[src/rtl/md_iter_engine_pkg.sv]
// rtl/md_iter_engine_pkg.sv - shared MDU op codes, FSM encoding and iteration count
package md_iter_engine_pkg;

  // MDUOp codes shared with the MDU front end
  localparam logic [3:0] MDU_MULT  = 4'h1;
  localparam logic [3:0] MDU_MULTU = 4'h2;
  localparam logic [3:0] MDU_DIV   = 4'h3;
  localparam logic [3:0] MDU_DIVU  = 4'h4;

  // FSM state encoding
  localparam logic [2:0] ST_IDLE = 3'd0;
  localparam logic [2:0] ST_PREP = 3'd1;
  localparam logic [2:0] ST_ITER = 3'd2;
  localparam logic [2:0] ST_FIX  = 3'd3;
  localparam logic [2:0] ST_DONE = 3'd4;

  // One iteration per operand bit
  localparam int unsigned MD_ITERS  = 32;
  localparam logic [4:0]  ITER_LAST = 5'(MD_ITERS - 1);

  function automatic logic op_valid(input logic [3:0] op);
    return (op == MDU_MULT) || (op == MDU_MULTU) || (op == MDU_DIV) || (op == MDU_DIVU);
  endfunction

endpackage

[src/rtl/md_sign_fix.sv]
// rtl/md_sign_fix.sv - combinational conditional two's complement negate (magnitude / sign fix)
module md_sign_fix #(
  parameter int unsigned WIDTH = 32
) (
  input  logic [WIDTH-1:0] val_i,
  input  logic             neg_i,
  output logic [WIDTH-1:0] res_o
);

  assign res_o = neg_i ? -val_i : val_i;

endmodule

[src/rtl/md_iter_engine.sv]
// rtl/md_iter_engine.sv - iterative shift-add multiplier / restoring divider; optional div0 output under MD_DIV0_FLAG_EN
module md_iter_engine
  import md_iter_engine_pkg::*;
(
  input  logic        clk_i,
  input  logic        reset_ni,
  input  logic        start_i,
  input  logic [3:0]  op_i,
  input  logic [31:0] a_i,
  input  logic [31:0] b_i,
  input  logic        flush_i,
  output logic        busy_o,
  output logic        done_o,
  output logic [31:0] hi_o,
  output logic [31:0] lo_o
`ifdef MD_DIV0_FLAG_EN
  ,
  output logic        div0_o
`endif
);

  logic [2:0]  state_q, state_d;
  logic [3:0]  op_q, op_d;
  logic [31:0] a_q, a_d;
  logic [31:0] b_q, b_d;
  // acc holds {product_hi, multiplier/product_lo} for mult, {remainder, quotient} for div
  logic [63:0] acc_q, acc_d;
  // multiplicand magnitude for mult, divisor magnitude for div
  logic [31:0] opnd_q, opnd_d;
  logic        sgn_q, sgn_d;
  logic        rsgn_q, rsgn_d;
  logic [4:0]  iter_q, iter_d;
  logic [31:0] hi_q, hi_d;
  logic [31:0] lo_q, lo_d;

  logic        is_mul, is_signed;
  logic [31:0] mag_a, mag_b;
  logic [63:0] prod_fix;
  logic [31:0] quo_fix, rem_fix;
  logic [32:0] mul_sum;
  logic [32:0] div_tmp, div_diff;

  assign is_mul    = (op_q == MDU_MULT) || (op_q == MDU_MULTU);
  assign is_signed = (op_q == MDU_MULT) || (op_q == MDU_DIV);

  md_sign_fix #(.WIDTH(32)) u_mag_a (.val_i(a_q), .neg_i(is_signed & a_q[31]), .res_o(mag_a));
  md_sign_fix #(.WIDTH(32)) u_mag_b (.val_i(b_q), .neg_i(is_signed & b_q[31]), .res_o(mag_b));
  md_sign_fix #(.WIDTH(64)) u_prod  (.val_i(acc_q), .neg_i(sgn_q), .res_o(prod_fix));
  md_sign_fix #(.WIDTH(32)) u_quo   (.val_i(acc_q[31:0]), .neg_i(sgn_q), .res_o(quo_fix));
  md_sign_fix #(.WIDTH(32)) u_rem   (.val_i(acc_q[63:32]), .neg_i(rsgn_q), .res_o(rem_fix));

  // Next-state logic: FSM sequencing plus one multiply or divide step per ITER cycle
  always_comb begin
    state_d = state_q;
    op_d    = op_q;
    a_d     = a_q;
    b_d     = b_q;
    acc_d   = acc_q;
    opnd_d  = opnd_q;
    sgn_d   = sgn_q;
    rsgn_d  = rsgn_q;
    iter_d  = iter_q;
    hi_d    = hi_q;
    lo_d    = lo_q;
    // Mult: add multiplicand into the upper half when the multiplier LSB is set, then shift right
    mul_sum  = {1'b0, acc_q[63:32]} + {1'b0, (acc_q[0] ? opnd_q : 32'd0)};
    // Div: shift {rem, quo} left by one and trial-subtract; remainder stays below divisor so 33 bits suffice
    div_tmp  = acc_q[63:31];
    div_diff = div_tmp - {1'b0, opnd_q};
    if (flush_i) begin
      state_d = ST_IDLE;
    end else begin
      case (state_q)
        ST_IDLE: begin
          if (start_i && op_valid(op_i)) begin
            op_d    = op_i;
            a_d     = a_i;
            b_d     = b_i;
            state_d = ST_PREP;
          end
        end
        ST_PREP: begin
          acc_d   = is_mul ? {32'd0, mag_b} : {32'd0, mag_a};
          opnd_d  = is_mul ? mag_a : mag_b;
          sgn_d   = is_signed & (a_q[31] ^ b_q[31]);
          rsgn_d  = is_signed & a_q[31];
          iter_d  = 5'd0;
          state_d = ST_ITER;
        end
        ST_ITER: begin
          if (is_mul) begin
            acc_d = {mul_sum, acc_q[31:1]};
          end else if (!div_diff[32]) begin
            acc_d = {div_diff[31:0], acc_q[30:0], 1'b1};
          end else begin
            acc_d = {div_tmp[31:0], acc_q[30:0], 1'b0};
          end
          iter_d = iter_q + 5'd1;
          if (iter_q == ITER_LAST) state_d = ST_FIX;
        end
        ST_FIX: begin
          if (is_mul) begin
            {hi_d, lo_d} = prod_fix;
          end else if (b_q != 32'd0) begin
            hi_d = rem_fix;
            lo_d = quo_fix;
          end
          state_d = ST_DONE;
        end
        ST_DONE: state_d = ST_IDLE;
        default: state_d = ST_IDLE;
      endcase
    end
  end

  // State and datapath registers, cleared asynchronously
  always_ff @(posedge clk_i or negedge reset_ni) begin
    if (!reset_ni) begin
      state_q <= ST_IDLE;
      op_q    <= 4'd0;
      a_q     <= 32'd0;
      b_q     <= 32'd0;
      acc_q   <= 64'd0;
      opnd_q  <= 32'd0;
      sgn_q   <= 1'b0;
      rsgn_q  <= 1'b0;
      iter_q  <= 5'd0;
      hi_q    <= 32'd0;
      lo_q    <= 32'd0;
    end else begin
      state_q <= state_d;
      op_q    <= op_d;
      a_q     <= a_d;
      b_q     <= b_d;
      acc_q   <= acc_d;
      opnd_q  <= opnd_d;
      sgn_q   <= sgn_d;
      rsgn_q  <= rsgn_d;
      iter_q  <= iter_d;
      hi_q    <= hi_d;
      lo_q    <= lo_d;
    end
  end

  assign busy_o = (state_q == ST_PREP) || (state_q == ST_ITER) || (state_q == ST_FIX);
  assign done_o = (state_q == ST_DONE);
  assign hi_o   = hi_q;
  assign lo_o   = lo_q;

`ifdef MD_DIV0_FLAG_EN
  assign div0_o = (state_q == ST_DONE) && !is_mul && (b_q == 32'd0);
`endif

endmodule

[config.mk]
export PLATFORM = ihp-sg13g2
export DESIGN_NAME = md_iter_engine
export DESIGN_NICKNAME = d
export VERILOG_FILES = /design/src/rtl/md_iter_engine_pkg.sv /design/src/rtl/md_sign_fix.sv /design/src/rtl/md_iter_engine.sv
export SDC_FILE = /design/constraint.sdc
export NUM_CORES = 1
export LEC_CHECK = 0
export BUFFER_PORTS_ARGS = -buffer_cell sg13g2_buf_2
export CORE_MARGIN = 25
export CORE_UTILIZATION = 40
export CTS_CLUSTER_DIAMETER = 50
export CTS_CLUSTER_SIZE = 4
export DETAILED_ROUTE_END_ITERATION = 10
export HOLD_SLACK_MARGIN = 0.02
export PLACE_DENSITY = 0.61
export SETUP_SLACK_MARGIN = 0.1
export SLEW_MARGIN = 20
export SYNTH_ARGS = -nofsm -noshare
export SYNTH_HDL_FRONTEND = slang
export SYNTH_SLANG_ARGS = --single-unit
[constraint.sdc]
create_clock -name clk_i -period 3.65 [get_ports clk_i]
set_clock_uncertainty 0.05 [all_clocks]
set_input_delay 0.365 -clock clk_i [delete_from_list [all_inputs] [get_ports clk_i]]
set_output_delay 0.365 -clock clk_i [all_outputs]
set_load 0.03 [all_outputs]
# ---- Yosys cells after proc, flatten, opt, wreduce, memory -nomap -nowiden
# Cells that the tools add are included.
# W data, S select, Z words.
dict set report classes {
  n_addsub 8
  n_mux 20
  n_eq_ne 14
  n_bitwise 5
  reduce_logical 17
}
# op n
set op_table {}
lappend op_table {{$mux W32} 11}
lappend op_table {{$mux W64} 3}
lappend op_table {{$neg A32 Y32} 4}
lappend op_table {{$pmux W64 S2} 1}
lappend op_table {{$neg A64 Y64} 1}
lappend op_table {{$add A32 B32 Y33} 1}
lappend op_table {{$sub A33 B32 Y33} 1}
lappend op_table {{$reduce_bool A32 Y1} 1}
lappend op_table {{$eq A4 B2 Y1 const B} 4}
lappend op_table {{$pmux W3 S4} 1}
lappend op_table {{$pmux W5 S2} 1}
lappend op_table {{$mux W3} 3}
lappend op_table {{$eq A4 B1 Y1 const B} 2}
lappend op_table {{$logic_or A1 B1 Y1} 7}
lappend op_table {{$eq A3 B2 Y1 const B} 2}
lappend op_table {{$ne A3 B3 Y1 const B} 2}
lappend op_table {{$reduce_and A2 Y1} 3}
lappend op_table {{$reduce_and A3 Y1} 2}
lappend op_table {{$add A5 B1 Y5 const B} 1}
lappend op_table {{$eq A5 B5 Y1 const B} 1}
lappend op_table {{$eq A4 B3 Y1 const B} 1}
lappend op_table {{$reduce_bool A2 Y1} 2}
lappend op_table {{$and A1 B1 Y1} 3}
lappend op_table {{$eq A3 B1 Y1 const B} 1}
lappend op_table {{5 further kinds} 5}
dict set report word_totals {
  input_bits 72
  output_inout_bits 66
  regBits 238
}

# ---- Depth between registers and ports, before layout
# Gate-level depths: netlist of the first run.
dict set report depth {
  word_depth 8
  ltp_mapped 23
  ltp_nobuf 17
}

# ---- Modules after synthesis
# Synthesis of the first run repeated with hierarchy kept, for this count alone.
dict set report unflattened {
  cells_unflattened 2527
  hier_area_um2 36543.9
}
# module seq_area_each_um2 cells_each n_inst area_each_um2
set modules_own_cells {}
lappend modules_own_cells {md_iter_engine 11659.3 1852 1 29313.5}
lappend modules_own_cells {{md_sign_fix (u_mag_a ...)} 0.0 96 4 1065.1}
lappend modules_own_cells {{md_sign_fix (u_prod)} 0.0 291 1 2970.2}

# ---- Worst setup path after synthesis of the first run
# OpenSTA, ideal clock, no wires.
dict set report synth_path {
  path_kind {flip-flop to flip-flop}
  start {register acc_q[0]}
  end {register hi_q[30], in the netlist hi_o[30]}
  setup_time_ns 0.123
  setup_slack_ns 0.873
  arrival_time_ns 2.605
  path_stages_with_launch 24
  path_buffers 6
  synth_period_minus_slack_ns 2.777
  cell_sequence {dfrbpq_1 buf_8 or3_1 buf_4 nor4_2 nand4_1 or4_1 or4_1 buf_2 nor3_2 nand3b_1 or3_1 or2_1 buf_4 inv_4 nand3_1 nand2b_1 o21ai_1 buf_2 o21ai_1 buf_4 a21oi_2 xor2_1 o21ai_1}
}
dict set report synth_via {
  elab_chain_len 3
}
# element line
set synth_rtl {}
lappend synth_rtl {{from (decl)} md_iter_engine.sv:27} ;# logic [63:0] acc_q, acc_d;
lappend synth_rtl {{from (signal assigned)} md_iter_engine.sv:123} ;# acc_q <= 64'd0;
lappend synth_rtl {{from (signal assigned)} md_iter_engine.sv:135} ;# acc_q <= acc_d;
lappend synth_rtl {{$neg A64 Y64} md_sign_fix.sv:10} ;# assign res_o = neg_i ? -val_i : val_i;
lappend synth_rtl {{$mux W64} md_sign_fix.sv:10}
lappend synth_rtl {{$mux W32} md_iter_engine.sv:102} ;# if (is_mul) begin
lappend synth_rtl {{to (signal assigned)} md_iter_engine.sv:140} ;# hi_q <= hi_d;
lappend synth_rtl {{to (decl)} md_iter_engine.sv:33} ;# logic [31:0] hi_q, hi_d;
# No other way between the ends.
# A chain may end at the register's enable or synchronous reset.

# ---- Worst setup path after layout of the first run
dict set report layout_path {
  start {register acc_q[0]}
  end {register acc_q[62]}
}
dict set report layout_via {
  elab_chain_len 4
}
# element line
set layout_rtl {}
lappend layout_rtl {{$mux W32} md_iter_engine.sv:66} ;# mul_sum = {1'b0, acc_q[63:32]} + {1'b0, (acc_q[0] ? opnd_q : 32'd0)};
lappend layout_rtl {{$add A32 B32 Y33} md_iter_engine.sv:66}
lappend layout_rtl {{$mux W64} md_iter_engine.sv:91} ;# if (is_mul) begin
lappend layout_rtl {{$pmux W64 S2} md_iter_engine.sv:73} ;# case (state_q)
# No other way between the ends.

==> metrics.md, run 1 <==
| Metric | Value |
|---|---|
| CTS Root Cell | buf_16 |
| Vias per cell | 6.361 |
| Seq cells post-synth | 238 |
| Slew Viols, Final | 0 |
| Power, Total | 17020 uW |
| Failing checks | fanout limit |
| Hold Startpoint | a_i[29] |
| Critical path's slowest cell | a221oi_1 |
| Cell taking the most area after synthesis | dfrbpq_1 |
| Post-Synthesis Cell Area | 0.03189 mm^2 |
| Metal4 WL | 1.445 mm |
| Grt ovf | 0 |
| Synth top cells by count | o21ai_1, nand2_1, dfrbpq_1 |
| Most common cell in the netlist | o21ai_1 |
| Worst Tran Pin Value | 0.6642 ns |
| Avg Inst Size Synth | 14.84 um^2 |
| # Max-Cap Violations | 0 |
| # Taps | 0 |
| CTS sink count | 238 |
| Final nets | 2415 |
| TritonRoute pass-1 iters | 5 |
| CTS Hold Buffers Added | 0 |
| Fmax achieved | 309.8 MHz |
| Share of layout cells above drive strength 1 | 11.05% |
| Syn Inst Count | 2148 |
| Max-fanout violation count | 1 |
| Setup crit end kind | register |
| CTS H-tree lvls | 4 |
| Required time of the worst setup path | 3.77 ns |
| Hold Slack | 0.1941 ns |
| Routed Antenna Nets | 0 |
| Initial Util | 40.46% |
| CP Max Fanout | 7 |
| Core Region | 0.07881 mm^2 |
| Largest net degree at the start of global routing | 17 |
| Synth Flop Type | dfrbpq_1 |
| Endpoints failing setup | 0 |
| Global placement routability congestion | 0.5055 |
| DRT Metal2 WL | 34.66 mm |
| RR Endpoint | acc_q[62]$_DFFE_PN0P_ |
| Clk slew on worst S/H paths | 0.02 ns |
| Hold depth | 2 |
| Post-layout instance area | 0.03640 mm^2 |
| CP Launch Type | register |
| Vias in the first global route | 15410 |
| Crit path largest cell delay | 0.30 ns |
| Arrival @ worst endpoint | 3.35 ns |
| DR WL/cell | 29.85 um |
| Fin Setup TNS | 0 ns |
| Port Buffers | 137 |
| DP Area | 0.03261 mm^2 |
| Yosys warning total | 1 |
| # fillers | 4636 |
| Number of diodes | 0 |
| HP Class | input pin to register |
| Hold Fails Final Rpt | 0 |
| Tcrit/Tclk final | 88.43% |
| Die area | 0.1105 mm^2 |
| Area growth from synthesis to layout | 14.17% |
| Outcome | finished, violations left |
| PD cells | 467.4 mW/mm^2 |
| Sequential area share after synthesis | 36.57% |
| Worst vdd ir | 10.54 mV |
| Synth area leaders | dfrbpq_1, xnor2_1, mux2_1, o21ai_1, nand2_1 |
| Fin crit period | 3.228 ns |
| Static Leakage | 2.894 uW |
| Worst r2r src | acc_q[0]$_DFFE_PN0P_ |
| Hold path endpoint | a_q[29]$_DFFE_PN0P_ |
| Post-Syn Nets | 2220 |
| Die X | 332.3 um |
| RSZ-0062 raised after global routing | false |
| Total GRT Usage | 8.167% |
| Die Height | 332.3 um |
| Final WL | 70.20 mm |
| CTS tree | done |
| Synth cell types | 39 |
| Worst reg2reg setup slack | 0.42 ns |
| Global-route wire length before repair | 107.5 mm |
| Deepest clock path buffer count | 3 |
| Drt drc | 0 |
| FF-to-FF path depth | 19 |
| Critical Path Start | acc_q[0]$_DFFE_PN0P_ |
| Largest delay contributor family on the critical path | compound AO/OA/AOI/OAI gates |
| Metal3 wire len | 34.07 mm |
| Latest clock arrival within the worst-skew pair | 0.31 ns |
| Yosys top cell area share | 36.57% |
| Post-layout util | 46.19% |
| Row cnt | 74 |
| HPWL after detailed placement | 56.48 mm |
| Critical-path cell list | buf_1, buf_1, nand2_1, xnor2_1, nor3_1, nand2_1, o21ai_1, a221oi_1, o21ai_1, nand4_1, nand4_1, a21oi_1, a22oi_1, or3_1, a21oi_1, a22oi_1, nor3_1, nor4_1, a221oi_1 |
| Initial antenna violation count | 0 |
| Cts bufs inserted | 80 |
| I/O pin count | 138 |
| Max_slew headroom | 73.51% |
| Vias post-DR | 14960 |
| First DRT Iteration DRCs | 806 |
| CP Class | register to register |
| Crit path buf inv count | 2 |
==> worst max-delay path by stage <==
stage	end	slack, ns	cells after the start
after global placement	hi_o[3]$_DFFE_PN0P_	0.38	17
after detailed placement	hi_o[31]$_DFFE_PN0P_	0.28	18
after floorplan	hi_o[30]$_DFFE_PN0P_	0.87	23
final	acc_q[62]$_DFFE_PN0P_	0.42	19
after CTS	hi_o[31]$_DFFE_PN0P_	0.26	18
after global routing	hi_o[29]$_DFFE_PN0P_	0.11	17
==> timing repair <==
action | CTS | global route
endpoints found under the hold margin | 0 | 0
setup buffers | 0 | 6
gates resized for setup | 0 | 3
endpoints found under the setup margin | 0 | 40
==> routing by layer <==
metal   share of wire [%]  GRT usage [%]
Metal5              0.017              0
Metal4                2.1        0.01141
Metal3                 49          14.42
Metal2                 49          18.59
==> cell families after synthesis <==
| logic type | share of synthesized area, % |
|---|---|
| buffers and inverters | 8.342 |
| AO/OA/AOI/OAI | 13.85 |
| AND/OR/NAND/NOR | 18.72 |
| flip-flops | 36.57 |
| multiplexers | 11.18 |
| XOR/XNOR | 11.34 |
==> cells in the final DEF (no fill, tap or decap), types with 10 or more instances in the layout <==
| master | count |
|---|---|
| dfrbpq_1 | 238 |
| xor2_1 | 58 |
| nand2_1 | 252 |
| and3_1 | 10 |
| inv_1 | 69 |
| buf_2 | 148 |
| nand3_1 | 51 |
| buf_1 | 229 |
| nor2_1 | 121 |
| nand2b_1 | 43 |
| nor4_1 | 11 |
| mux2_1 | 144 |
| nor3_1 | 39 |
| or2_1 | 24 |
| a21o_1 | 20 |
| and2_1 | 51 |
| nor2b_1 | 27 |
| buf_16 | 81 |
| a21oi_1 | 138 |
| or3_1 | 13 |
| mux4_1 | 25 |
| o21ai_1 | 260 |
| a22oi_1 | 23 |
| a221oi_1 | 17 |
| nand4_1 | 18 |
| xnor2_1 | 191 |
==> sequential cells by signal, indices dropped and copies added, names as in the netlist <==
register,cells
acc_q,64
a_q,32
b_q,32
hi_o,32
lo_o,32
opnd_q,32
iter_q,5
op_q,4
state_q,3
rsgn_q,1
sgn_q,1
==> per-stage QoR <==
step,cells,worst slack [ns]
4_1_cts,2346,0.2559
2_1_floorplan,2148,0.8727
3_5_place_dp,2255,0.2752
3_3_place_gp,2255,0.3825
6_report,2352,0.4223
5_1_grt,2352,0.1102
==> power by group <==
group / switching (uW) / internal [uW]
Sequential: 835 / 5110
Clock: 1140 / 3220
Combinational: 3750 / 2950
==> area by class of cell <==
type | instances | area [um^2] | area share [%]
clock buffer | 81 | 3674 | 10.09
clock inverter | 10 | 61.69 | 0.1695
inverter | 66 | 368.3 | 1.012
multi-input combinational | 1576 | 17570 | 48.26
sequential | 238 | 11660 | 32.03
timing repair buffer | 381 | 3072 | 8.438
(Power assumes the default switching activity.)
==> run 2: changes to the inputs <==
--- a/config.mk
+++ b/config.mk
@@ -13,6 +13,7 @@
 export DETAILED_ROUTE_END_ITERATION = 10
 export HOLD_SLACK_MARGIN = 0.02
 export PLACE_DENSITY = 0.61
+export RECOVER_POWER = 25
 export SETUP_SLACK_MARGIN = 0.1
 export SLEW_MARGIN = 20
 export SYNTH_ARGS = -nofsm -noshare
==> run 2 against run 1 <==
Effect of this change: the run still ends with fanout limit unresolved; register-to-register slack improved by 0.02 ns; critical path type unchanged; die area is the same; combinational power about the same; clock power about the same; non-clock buffer count stayed put; first-iteration DRC count fell by 5.7%; sequential power barely moved.
==> metrics.md, run 2 (synthesis gave the netlist of run 1 again) <==
| Metric | Value |
|---|---|
| First DRT Iteration DRCs | 760 |
| RSZ-0062 raised after global routing | false |
| Grt ovf | 0 |
| Die Height | 332.3 um |
| # Max-Cap Violations | 0 |
| HP Class | input pin to register |
| Fin Setup TNS | 0 ns |
| Worst vdd ir | 10.48 mV |
| Drt drc | 0 |
| Core Region | 0.07881 mm^2 |
| CP Class | register to register |
| Largest Register | acc_q |
| Deepest clock path buffer count | 3 |
| Commonest non-fill, non-tap cell in the layout | o21ai_1 |
| Max_slew headroom | 73.58% |
| Hold Startpoint | a_i[29] |
| Setup crit end kind | register |
| Endpoints failing setup | 0 |
| Final WL | 70.18 mm |
| Row cnt | 74 |
| HPWL after detailed placement | 56.48 mm |
| Total GRT Usage | 8.167% |
| Fin crit period | 3.212 ns |
| Latest clock arrival within the worst-skew pair | 0.31 ns |
| Hold Fails Final Rpt | 0 |
| Seq pwr share | 35.0% |
| Vias per cell | 6.379 |
| CTS tree | done |
| RR Endpoint | hi_o[29]$_DFFE_PN0P_ |
| Worst Tran Pin Value | 0.6624 ns |
| Outcome | finished, violations left |
| PD cells | 467.3 mW/mm^2 |
| Final nets | 2415 |
| Hold Slack | 0.1950 ns |
| Global-route wire length before repair | 107.5 mm |
| Worst reg2reg setup slack | 0.44 ns |
| Fin cells | 2352 |
| Global placement routability congestion | 0.5055 |
| Switching power | 5724 uW |
| Max-fanout violation count | 1 |
| Clk slew on worst S/H paths | 0.02 ns |
| Initial Util | 40.46% |
| TritonRoute pass-1 iters | 4 |
| CP Max Fanout | 7 |
| Dpl cells | 2255 |
| Largest net degree at the start of global routing | 17 |
| Tcrit/Tclk final | 88.01% |
| CTS sink count | 238 |
| Fmax achieved | 311.3 MHz |
| FF-to-FF path depth | 17 |
| Net Sw Frac | 33.68% |
| I/O pin count | 138 |
| Die X | 332.3 um |
| Hold path endpoint | a_q[29]$_DFFE_PN0P_ |
| Port Buffers | 137 |
| Required time of the worst setup path | 3.79 ns |
| Share of power burned in combinational logic | 39.3% |
| Initial antenna violation count | 0 |
| Cts bufs inserted | 80 |
| Area growth from synthesis to layout | 14.07% |
| DR WL/cell | 29.84 um |
| Hold depth | 2 |
| Routed Antenna Nets | 0 |
| Failing checks | fanout limit |
| Max reg flops | 64 |
| Share of layout cells above drive strength 1 | 10.33% |
| Slew Viols, Final | 0 |
| # Taps | 0 |
| CTS H-tree lvls | 4 |
| Most frequent cells in the layout | o21ai_1, nand2_1, buf_1 |
| Vias post-DR | 15000 |
| Arrival @ worst endpoint | 3.35 ns |
| Static Leakage | 2.894 uW |
| Vias in the first global route | 15410 |
| Die area | 0.1105 mm^2 |
| Clock share of power | 25.7% |
| Worst r2r src | acc_q[0]$_DFFE_PN0P_ |
| CP Launch Type | register |
| CTS Root Cell | buf_16 |
| P_int | 11270 uW |
| Number of diodes | 0 |
## run 2: cell count changes in the layout (fill, tap and decap cells not counted)
cell | previous run | this run
buf_2 | 148 | 131
buf_1 | 229 | 246
## run 2: per-layer routing
layer   GRT usage, %  vias to the layer above  wire length, um
Metal5             0                        -                0
Metal4       0.01141                        0             1480
Metal3         14.42                      309            34010
Metal2         18.59                     6889            34700
Metal1             -                     7806                -
## run 2: timing repair
item                                    in CTS  in global routing
endpoints found under the setup margin       0                 40
hold buffers                                 0                  0
resized for setup                            0                  3
setup buffers                                0                  6
## run 2: worst max-delay path by stage
| stage | startpoint | endpoint | slack, ns | cells after the start |
|---|---|---|---|---|
| floorplan | acc_q[0]$_DFFE_PN0P_ | hi_o[30]$_DFFE_PN0P_ | 0.87 | 23 |
| global placement | acc_q[0]$_DFFE_PN0P_ | hi_o[3]$_DFFE_PN0P_ | 0.38 | 17 |
| detailed placement | b_q[0]$_DFFE_PN0P_ | hi_o[31]$_DFFE_PN0P_ | 0.28 | 18 |
| CTS | b_q[0]$_DFFE_PN0P_ | hi_o[31]$_DFFE_PN0P_ | 0.26 | 18 |
| global route | acc_q[0]$_DFFE_PN0P_ | hi_o[29]$_DFFE_PN0P_ | 0.11 | 17 |
| finish | acc_q[0]$_DFFE_PN0P_ | hi_o[29]$_DFFE_PN0P_ | 0.44 | 17 |
## run 2: critical path: stages (launching register included)
cell and delay (ns):
dfrbpq_1 0.25, or3_1 0.23, nor4_2 0.20, nand4_1 0.21, or4_1 0.24, or4_1 0.24, nor3_2 0.12, nand3b_1 0.15
or3_1 0.17, or2_1 0.15, inv_4 0.04, a21oi_1 0.15, buf_1 0.21, nor3_2 0.23, nand2_2 0.14, o21ai_1 0.12
xor2_1 0.13, o21ai_1 0.06
## run 2: metrics by stage
step / util [%] / cell area [um^2] / total power (uW) / setup WS (ns)
after floorplan: - / 31890 / 10920 / 0.8727
after global placement: 41.38 / 32610 / 12480 / 0.3825
after detailed placement: 41.38 / 32610 / 12600 / 0.2752
after CTS: 46.12 / 36350 / 17010 / 0.2559
after global routing: 46.15 / 36370 / 17920 / 0.1102
final: 46.15 / 36370 / 17000 / 0.4376
## run 2: cell type report
class,instances,area (um^2)
inverters,66,368.3
clock inverters,10,61.69
flip-flops and latches,238,11660
multi-input cells,1576,17570
repair buffers,381,3041
fillers,4642,42440
clock buffers,81,3674
## run 2: power groups by stage
stage               registers (uW)  logic, uW  clock network (uW)
detailed placement            5980       6620                   0
floorplan                     5630       5290                   0
CTS                           5970       6660                4380
global placement              5950       6530                   0
finish                        5950       6690                4370
global route                  6090       7310                4510
